--- src/rtl/uart_rx.sv ---
// uart_rx: oversampling-free UART receiver with start validation, framing/overrun flags and valid/ready output
module uart_rx #(
  parameter int CLK_FREQ   = 100_000_000,
  parameter int BAUD_RATE  = 115200,
  parameter int DATA_WIDTH = 8
) (
  input  logic                  clk,
  input  logic                  rst,
  input  logic                  rx_i,
  input  logic                  ready_i,
  output logic [DATA_WIDTH-1:0] data_o,
  output logic                  valid_o,
  output logic                  frame_err_o,
  output logic                  overrun_o,
  output logic                  busy_o
);
  localparam int BAUD_DIV = CLK_FREQ / BAUD_RATE;
  localparam int HALF_DIV = BAUD_DIV / 2;
  localparam int CW       = $clog2(BAUD_DIV);
  localparam int BW       = $clog2(DATA_WIDTH) + 1;

  if (BAUD_DIV < 4) begin : g_bad_div
    $error("uart_rx: BAUD_DIV must be at least 4");
  end
  if (DATA_WIDTH < 1 || DATA_WIDTH > 16) begin : g_bad_width
    $error("uart_rx: DATA_WIDTH must be 1..16");
  end

  typedef enum logic [2:0] {S_IDLE, S_START, S_DATA, S_STOP, S_BRK} state_t;

  state_t                r_state, w_next;
  logic                  r_s1, r_rx;
  logic [CW-1:0]         r_cnt;
  logic [BW-1:0]         r_bits;
  logic [DATA_WIDTH-1:0] r_shift;
  logic                  r_done;
  logic                  w_half, w_full, w_bit, w_ok, w_err, w_hold;

  assign w_half = r_cnt == CW'(HALF_DIV - 1);
  assign w_full = r_cnt == CW'(BAUD_DIV - 1);
  assign w_hold = valid_o && !ready_i;
  assign busy_o = r_state != S_IDLE;

  // two-flop synchroniser, idles high so reset does not look like a start edge
  always_ff @(posedge clk or posedge rst)
    if (rst) {r_s1, r_rx} <= 2'b11;
    else     {r_s1, r_rx} <= {rx_i, r_s1};

  // state register
  always_ff @(posedge clk or posedge rst)
    if (rst) r_state <= S_IDLE;
    else     r_state <= w_next;

  // next state and sample strobes
  always_comb begin
    w_next = r_state;
    w_bit  = 1'b0;
    w_ok   = 1'b0;
    w_err  = 1'b0;
    case (r_state)
      S_IDLE:  if (!r_rx) w_next = S_START;
      S_START: if (w_half) w_next = r_rx ? S_IDLE : S_DATA;
      S_DATA:  if (w_full) begin
        w_bit = 1'b1;
        if (r_bits == BW'(DATA_WIDTH - 1)) w_next = S_STOP;
      end
      S_STOP:  if (w_full) begin
        w_ok   = r_rx;
        w_err  = !r_rx;
        w_next = r_rx ? S_IDLE : S_BRK;
      end
      S_BRK:   if (r_rx) w_next = S_IDLE;
      default: w_next = S_IDLE;
    endcase
  end

  // baud counter aligned to the start edge and restarted every bit; bit counter lives only in DATA
  always_ff @(posedge clk or posedge rst)
    if (rst) begin
      r_cnt  <= '0;
      r_bits <= '0;
    end else begin
      r_cnt  <= (w_next != r_state || w_bit) ? '0 : r_cnt + 1'b1;
      r_bits <= (r_state != S_DATA) ? '0 : (w_bit ? r_bits + 1'b1 : r_bits);
    end

  // LSB-first data arrives at the MSB and shifts right
  always_ff @(posedge clk or posedge rst)
    if (rst)        r_shift <= '0;
    else if (w_bit) r_shift <= DATA_WIDTH'({r_rx, r_shift} >> 1);

  // output handshake: a completing handshake frees the slot for a word landing in the same cycle
  always_ff @(posedge clk or posedge rst)
    if (rst) begin
      r_done      <= 1'b0;
      data_o      <= '0;
      valid_o     <= 1'b0;
      frame_err_o <= 1'b0;
      overrun_o   <= 1'b0;
    end else begin
      r_done      <= w_ok;
      frame_err_o <= w_err;
      overrun_o   <= r_done && w_hold;
      if (r_done && !w_hold) begin
        data_o  <= r_shift;
        valid_o <= 1'b1;
      end else if (valid_o && ready_i) valid_o <= 1'b0;
    end
endmodule

--- config.mk ---
export PLATFORM = asap7
export DESIGN_NAME = uart_rx
export DESIGN_NICKNAME = d
export VERILOG_FILES = /design/src/rtl/uart_rx.sv
export SDC_FILE = /design/constraint.sdc
export NUM_CORES = 1
export LEC_CHECK = 0
export ABC_AREA = 1
export BUFFER_PORTS_ARGS = -buffer_cell BUFx2_ASAP7_75t_R
export CORE_MARGIN = 2.5
export CORE_UTILIZATION = 55
export CORNER = TC
export CTS_BUF_LIST = BUFx8_ASAP7_75t_R
export CTS_CLUSTER_SIZE = 14
export DETAILED_ROUTE_END_ITERATION = 10
export PLACE_DENSITY = 0.75
export SETUP_SLACK_MARGIN = 2.0
export SYNTH_ARGS = -nofsm -noshare
export SYNTH_HDL_FRONTEND = slang
export SYNTH_SLANG_ARGS = --single-unit
export TNS_END_PERCENT = 5
--- constraint.sdc ---
# times in ps, capacitances in fF
create_clock -name clk -period 595 [get_ports clk]
set_clock_uncertainty 15 [all_clocks]
set_input_delay 119 -clock clk [delete_from_list [all_inputs] [get_ports clk]]
set_output_delay 119 -clock clk [all_outputs]
set_load 2 [all_outputs]
**Word level (Yosys, flattened, before mapping)**

Cells that the tools add are included.

- Add/sub/neg operators: 2
- Equal/unequal tests: 9
- Muxes and demuxes: 20
- Reduce and logical (&&, ||, !) cells: 12

Operator list:

| operator | number |
|---|---|
| two-way mux 3 bit | 7 |
| case mux 3 bit (5 select lines) | 1 |
| adder 10 x 1 -> 10 bit, second input constant | 1 |
| == test 10 bit, second input constant | 1 |
| == test 10 x 9 -> 1 bit, second input constant | 1 |
| two-way mux 10 bit | 1 |
| two-way mux 1 bit | 8 |
| two-way mux 4 bit | 2 |
| == test 3 x 2 -> 1 bit, second input constant | 2 |
| adder 4 x 1 -> 4 bit, second input constant | 1 |
| == test 4 x 3 -> 1 bit, second input constant | 1 |
| logical AND 1 bit | 4 |
| nonzero test 2 bit | 2 |
| == test 3 x 1 -> 1 bit, second input constant | 1 |
| == test 3 bit, second input constant | 1 |
| logical NOT 1 bit | 3 |
| logical NOT 3 bit | 1 |
| != test 3 x 2 -> 1 bit, second input constant | 1 |
| != test 3 bit | 1 |
| nonzero test 3 bit | 1 |
| two-way mux 2 bit | 1 |
| logical OR 1 bit | 1 |

- Register bits: 39
- Input port bits: 4

**Depth between registers and ports, before layout**

Gate-level depths: netlist of the first run.

- Depth after elaboration: 7
- Depth in mapped cells: 9
- Gate-level depth less buffers: 8

**Least setup slack after synthesis of the first run**

Ideal clock, no wire load.

- Path kind: register to register
- From: register r_cnt[7]
- To: register r_cnt[1]
- Library setup time: 28.0 ps
- Arrival: 250.2 ps
- Data required time: 552.0 ps
- Path slack: 301.8 ps
- Stages on the path, launching flop included: 9
- Path buffers: 1
- Path through: DFFASRHQNx1 > NAND2x1 > NOR2x1 > NAND3x1 > NAND2x1 > NAND2x1 > AOI21x1 > BUFx3 > NOR3x1

- Longest elaborated chain between the ends: 6
- Elaborated cells between the ends (all ways): 11

Ends and longest elaborated chain:

| what | line | source |
|---|---|---|
| start, declared | 33 | `logic [CW-1:0] r_cnt;` |
| start signal, assigned | 83 | `r_cnt <= (w_next != r_state \|\| w_bit) ? '0 : r_cnt + 1'b1;` |
| == test 10 bit / == test 10 x 9 -> 1 bit (equally long branches) | 40, 39 |  |
| two-way mux 3 bit, on equally long branches | 67, 62, 63 |  |
| case mux 3 bit (5 select lines) | 60 | `case (r_state)` |
| != test 3 bit | 83 |  |
| logical OR 1 bit (*) | 83 |  |
| two-way mux 10 bit (*) | 83 |  |

Mark *: on every way between the ends. The rest lies on a longest branch, timed or not.
A chain may end at the register's enable or synchronous reset.

**Final worst setup path of the first run**

- From: register r_state[1]
- To: register r_cnt[0]

- Longest elaborated chain between the ends: 6
- Elaborated cells between the ends (all ways): 16

Ends and longest elaborated chain:

| what | line | source |
|---|---|---|
| start, declared | 31 | `state_t r_state, w_next;` |
| start signal, assigned | 52 | `else r_state <= w_next;` |
| two-way mux 3 bit | 65 | `if (r_bits == BW'(DATA_WIDTH - 1)) w_next = S_STOP;` |
| two-way mux 3 bit | 63 | `S_DATA: if (w_full) begin` |
| case mux 3 bit (5 select lines) | 60 |  |
| != test 3 bit | 83 |  |
| logical OR 1 bit (*) | 83 |  |
| two-way mux 10 bit (*) | 83 |  |

Marked as above.

==> metrics, run 1 <==
final worst path period need 352 ps; Post-CTS Setup Bufs 0; area growth from synthesis to layout 16.5%; wl on M2 167 um; gr ovfl total 0; CTS Buf Count 5; worst slew slack as a fraction of its limit 0.201; total routing resource utilization after global routing 0.0363; synthesized flop and latch total 39; worst-case register-to-register setup slack 243 ps; switching power 0.0302 mW; Port Buffers 15; wire length after detailed routing 430 um; master cell of the clock root buffer BUFx8_ASAP7_75t_R; power density cells 3280 mW/mm2; vias 1,693; H-tree depth 2; achievable clock frequency 2840 MHz; nets 257; Crit path arrival time 376 ps; Worst Path Required 620 ps; clock latency on the worst-skew pair 48 ps; final count of negative-setup-slack endpoints 0; startpoint of the worst-slack reg-to-reg timing path r_state[1]$_DFF_PP0_; Ant. Diodes 0; final-report max-slew violation count 0; Worst-Margin Slew 256 ps; number of maximum-capacitance constraint violations 0; routed length per placed instance 1.41 um; Synth warnings 1; number of distinct library cells after synthesis 30; post-detailed-route via-to-cell ratio 5.53; count of pins on the block boundary 16; switching portion of total power 0.261; M4 routed WL 33 um; Post-Synthesis Cells 198; count of hold buffers inserted by post-cts repair 0; kind of start point of the critical path flip-flop; run status completed; Worst Path Max Fanout 14; area of the die 155 um2; HP Class reg -> reg; synthesized area divided by synthesized cell count 0.154 um2; die width 12.4 um; number of design rule violations left after detail routing 0; TNS Setup 0 ps; Reg-to-Reg End r_cnt[0]$_DFF_PP0_; final count of hold timing violations 0; combinational fraction of design power 0.036; TritonCTS Sinks 39; setup repair after global routing missed its margin false; gp weighted congestion 0.517; power share of the clock group 0.531; die extent in y 12.4 um; Placeable Area 51.9 um2; Max IR drop VDD 0.00120 V; Worst Min Path Start r_s1$_DFF_PP1_; register area share after synthesis 0.486; number of gates resized after cts 0; worst reg-to-reg path cell count 7; crit share post-route 0.591; clk slew on worst S/H paths 15 ps; critical path capture point type flip-flop; critical setup path kind reg -> reg; Power Total 0.116 mW; HPWL Detailed 332 um; number of stages on the worst hold path 1; internal power consumption 0.0858 mW; maximum number of pins on one net before global-route repair 31; TritonCTS clock tree built; drt first-iter violations 66; number of global-route vias before repair 1,653; Final Util 0.682; number of nets still failing antenna checks after routing 0; TritonRoute pass-1 iters 4; fraction of final layout cells sized beyond drive strength 1 0.193; row count 26; leakage dissipation 26.2 nW; Initial Util 0.586; post-synthesis instance area 30.4 um2; Clock Tree Buf Depth 2; wire length of the first global-routing pass 721 um; sink of the worst hold path r_rx$_DFF_PP1_; total length of routed M3 wires 220 um; sequential power share 0.432
[worst max-delay path, cell delays in order, from the launching register on]
cell,delay (ps)
DFFASRHQNx1_ASAP7_75t_R,74
INVx2_ASAP7_75t_R,21
AND3x4_ASAP7_75t_R,33
INVx3_ASAP7_75t_R,18
NOR3x2_ASAP7_75t_R,45
AOI21x1_ASAP7_75t_R,24
AOI21x1_ASAP7_75t_R,71
NOR3x2_ASAP7_75t_R,38
[worst max-delay path by stage]
stage                         endpoint  slack, ps                 start
floorplan           r_cnt[1]$_DFF_PP0_        302    r_cnt[7]$_DFF_PP0_
global placement    r_cnt[0]$_DFF_PP0_        247  r_state[1]$_DFF_PP0_
detailed placement  r_cnt[0]$_DFF_PP0_        243  r_state[1]$_DFF_PP0_
CTS                 r_cnt[0]$_DFF_PP0_        242  r_state[1]$_DFF_PP0_
global route        r_cnt[5]$_DFF_PP0_        227  r_state[1]$_DFF_PP0_
finish              r_cnt[0]$_DFF_PP0_        243  r_state[1]$_DFF_PP0_
[logic make-up (layout without fill, tap and decap cells)]
kind of cell | count (synthesis) | after routing | share of synthesized area
compound gates | 36 | 36 | 0.128
xor+xnor | 6 | 6 | 0.0316
buf+inv | 39 | 57 | 0.0662
flops | 39 | 39 | 0.486
other cells | 1 | 39 | 0.00144
simple gates | 77 | 77 | 0.286
[flip-flops by register name, indices dropped and copies added, names as in the netlist]
register	cells
r_cnt	10
valid_o	1
r_s1	1
r_rx	1
r_bits	4
r_shift	8
r_state	3
data_o	8
frame_err_o	1
r_done	1
overrun_o	1
[cells in the mapped netlist, drive strengths merged]
library cell / count / area share
AOI21: 4 / 0.015
OR2: 2 / 0.0058
XOR2: 5 / 0.026
NOR3: 15 / 0.092
AO21: 14 / 0.040
AND3: 6 / 0.022
NAND3: 3 / 0.016
DFFASRHQN: 39 / 0.49
XNOR2: 1 / 0.0053
BUF: 6 / 0.017
OR4: 1 / 0.0034
AO31: 1 / 0.0077
NAND2: 18 / 0.054
AND2: 4 / 0.012
INV: 33 / 0.049
TIEHI: 1 / 0.0014
NOR2: 21 / 0.062
OA21: 2 / 0.0067
OR3: 7 / 0.020
OAI21: 14 / 0.054
OA22: 1 / 0.0048
[area by class of cell]
type / instances / area, um2
repair buffers: 16 / 1.18
flip-flops and latches: 39 / 14.8
fillers: 301 / 16.5
well taps: 52 / 1.52
tie cells: 39 / 1.71
inverters: 33 / 1.49
clock inverters: 2 / 0.131
clock buffers: 6 / 1.05
multi-input cells: 119 / 13.6
[power groups by stage]
stage	sequential [mW]	combinational [mW]	clock, mW
final	0.0502	0.00418	0.0617
after detailed placement	0.0514	0.00414	0
after floorplan	0.0514	0.00332	0
after global routing	0.0501	0.00456	0.0650
after global placement	0.0514	0.00413	0
after CTS	0.0502	0.00415	0.0625
[stage by stage]
step,hold WS [ps],worst slack (ps),instance area [um2],instances
after detailed placement,32.9,243,34.2,298
after global placement,32.8,247,34.2,298
after floorplan,31.6,302,32.1,236
after global routing,34.8,227,35.4,306
final,32.0,243,35.4,306
after CTS,32.7,242,35.4,306
[layer usage]
| layer | vias to the layer above | track usage | part of all wire |
|---|---|---|---|
| M5 | 0 | 0.0115 | 0.021 |
| M6 | 0 | 0 | 0 |
| M3 | 45 | 0.0746 | 0.51 |
| M7 | - | 0 | 0 |
| M4 | 11 | 0.0168 | 0.077 |
| M1 | 693 | - | - |
| M2 | 944 | 0.0737 | 0.39 |
[cell usage in the layout (no fill, tap or decap), drive strengths merged]
master / count
DFFASRHQN: 39
AND2: 4
OR4: 1
AND3: 6
OA22: 1
OR2: 2
INV: 35
NAND2: 18
NAND3: 3
OAI21: 14
AO31: 1
NOR2: 21
NOR3: 15
BUF: 22
OR3: 7
AOI21: 4
XNOR2: 1
AO21: 14
OA21: 2
XOR2: 5
TIEHI: 39
No activity file was read; power rests on OpenSTA's default activity.
==> run 2, diff against run 1 <==
--- a/config.mk
+++ b/config.mk
@@ -13,7 +13,7 @@
 export CTS_BUF_LIST = BUFx8_ASAP7_75t_R
 export CTS_CLUSTER_SIZE = 14
 export DETAILED_ROUTE_END_ITERATION = 10
-export PLACE_DENSITY = 0.75
+export PLACE_DENSITY = 0.78
 export SETUP_SLACK_MARGIN = 2.0
 export SYNTH_ARGS = -nofsm -noshare
 export SYNTH_HDL_FRONTEND = slang
==> constraint.sdc (replaced) <==
# times in ps, capacitances in fF
create_clock -name clk -period 290 [get_ports clk]
set_clock_uncertainty 15 [all_clocks]
set_input_delay 58 -clock clk [delete_from_list [all_inputs] [get_ports clk]]
set_output_delay 58 -clock clk [all_outputs]
set_load 2 [all_outputs]
==> metrics, run 2 (synthesis results as in run 1) <==
nets 283 (was 257); setup repair after global routing missed its margin true (was false); Max IR drop VDD 0.00192 V (was 0.00120 V); number of gates resized after cts 0 (unchanged); final worst path period need 283 ps (was 352 ps); critical setup path kind reg -> reg (unchanged); worst slew slack as a fraction of its limit 0.621 (was 0.201); gr ovfl total 0 (unchanged); drt first-iter violations 36 (was 66); post-detailed-route via-to-cell ratio 5.58 (was 5.53); HPWL Detailed 384 um (was 332 um); leakage dissipation 31.8 nW (was 26.2 nW); gp weighted congestion 0.511 (was 0.517); routed length per placed instance 1.40 um (was 1.41 um); Worst Path Max Fanout 12 (was 14); Largest register FFs 10 (unchanged); total routing resource utilization after global routing 0.0399 (was 0.0363); clk slew on worst S/H paths 16 ps (was 15 ps); HP Class in -> reg (was reg -> reg); largest registers r_cnt (10), data_o (8), r_shift (8) (unchanged); area growth from synthesis to layout 24.7% (was 16.5%); count of pins on the block boundary 16 (unchanged); Placeable Area 51.9 um2 (unchanged); wl on M2 181 um (was 167 um); critical path capture point type flip-flop (unchanged); Port Buffers 15 (unchanged); kind of start point of the critical path flip-flop (unchanged); startpoint of the worst-slack reg-to-reg timing path r_cnt[8]$_DFF_PP0_ (was r_state[1]$_DFF_PP0_); commonest non-fill, non-tap cells in the layout 39 x DFFASRHQNx1_ASAP7_75t_R, 39 x TIEHIx1_ASAP7_75t_R, 31 x INVx1_ASAP7_75t_R (unchanged); wire length of the first global-routing pass 802 um (was 721 um); Worst-Margin Slew 121 ps (was 256 ps); Ant. Diodes 0 (unchanged); run status completed (unchanged); Crit path arrival time 298 ps (was 376 ps); final-report max-slew violation count 0 (unchanged); number of global-route vias before repair 1,751 (was 1,653); die width 12.4 um (unchanged); TritonCTS clock tree built (unchanged); maximum number of pins on one net before global-route repair 17 (was 31); crit share post-route 0.976 (was 0.591); TritonCTS Sinks 39 (unchanged); number of design rule violations left after detail routing 0 (unchanged); TritonRoute pass-1 iters 2 (was 4); final count of hold timing violations 0 (unchanged); worst hold margin 12.5 ps (was 32.0 ps); Initial Util 0.586 (unchanged); number of nets still failing antenna checks after routing 0 (unchanged); CTS Buf Count 5 (unchanged); vias 1,852 (was 1,693); Final Util 0.730 (was 0.682); achievable clock frequency 3530 MHz (was 2840 MHz); Worst Min Path Start rx_i (was r_s1$_DFF_PP1_); row count 26 (unchanged); final count of negative-setup-slack endpoints 0 (unchanged); worst setup path startpoint r_cnt[8]$_DFF_PP0_ (was r_state[1]$_DFF_PP0_); clock latency on the worst-skew pair 48 ps (about the same); Clock Tree Buf Depth 2 (unchanged); register with the most flip-flops r_cnt (unchanged); fraction of final layout cells sized beyond drive strength 1 0.271 (was 0.193); master cell of the clock root buffer BUFx8_ASAP7_75t_R (unchanged); total length of routed M3 wires 238 um (was 220 um); die extent in y 12.4 um (unchanged); area of the die 155 um2 (unchanged); power density cells 6130 mW/mm2 (was 3280 mW/mm2); H-tree depth 2 (unchanged); filler cell count in the final layout 273 (was 301); Worst Path Required 305 ps (was 620 ps); M4 routed WL 32 um (was 33 um); number of maximum-capacitance constraint violations 0 (unchanged); wire length after detailed routing 466 um (was 430 um)
==> run 2: report_power, final <==
part	total, mW	leakage (nW)	internal [mW]	switching, mW
Sequential	0.103	6.30	0.102	0.000395
Combinational	0.00955	24.1	0.00171	0.00782
Clock	0.120	1.45	0.0631	0.0571
Total	0.233	31.8	0.167	0.0653
==> run 2: what timing repair did <==
action,4_1_cts,5_1_grt
endpoints found under the hold margin,1,0
setup buffers,0,5
hold buffers,1,0
endpoints found under the setup margin,1,12
cloned,0,0
pin swaps,1,3
==> run 2: worst paths after layout <==
path | endpoint | slack (ps) | depth (start not counted)
worst max-delay path | r_bits[2]$_DFFE_PP0P_ | 7 | 8
worst min-delay path | r_s1$_DFF_PP1_ | 13 | 2
worst max register to register | r_bits[2]$_DFFE_PP0P_ | 7 | 8
worst min register to register | r_rx$_DFF_PP1_ | 32 | 1
max in group asynchronous | valid_o$_DFFE_PP0P_ | 164 | 3
min in group asynchronous | r_cnt[6]$_DFF_PP0_ | 21 | 2
==> run 2: layout make-up <==
cell class,instances,area (um2),area share
tap,52,1.52,0.0400
inverter,33,1.49,0.0392
multi-input combinational,119,13.7,0.361
clock inverter,3,0.233,0.00615
tie,39,1.71,0.0450
timing repair buffer,42,3.62,0.0953
clock buffer,5,0.875,0.0231
sequential,39,14.8,0.390
==> run 2: metal layers <==
layer	vias to the layer above	global-route usage	share of wire
M2	1037	0.0827	0.39
M4	12	0.0141	0.069
M7	-	0	0
M5	0	0.0134	0.028
M6	0	0	0
M3	60	0.0833	0.51
M1	743	-	-
==> run 2: worst max-delay path, cell delays in order (launching register included) <==
cell                     delay [ps]
DFFASRHQNx1_ASAP7_75t_R          71
NOR2x1_ASAP7_75t_R               14
AND2x2_ASAP7_75t_R               27
INVx1_ASAP7_75t_R                18
NOR3x2_ASAP7_75t_R               22
BUFx3_ASAP7_75t_R                37
OAI21x1_ASAP7_75t_R              24
OAI21x1_ASAP7_75t_R              11
OA21x2_ASAP7_75t_R               23
==> run 2: per-stage QoR <==
step                TNS [ps]  cells  power [mW]  area, um2  setup WS, ps
floorplan              -14.0    236       0.112       32.3         -1.41
global placement           0    318       0.115       36.2          6.24
detailed placement         0    318       0.115       36.2          3.22
CTS                        0    327       0.234       37.4          2.81
global route           -9.09    332       0.240       37.9         -2.24
finish                     0    332       0.233       37.9          7.06
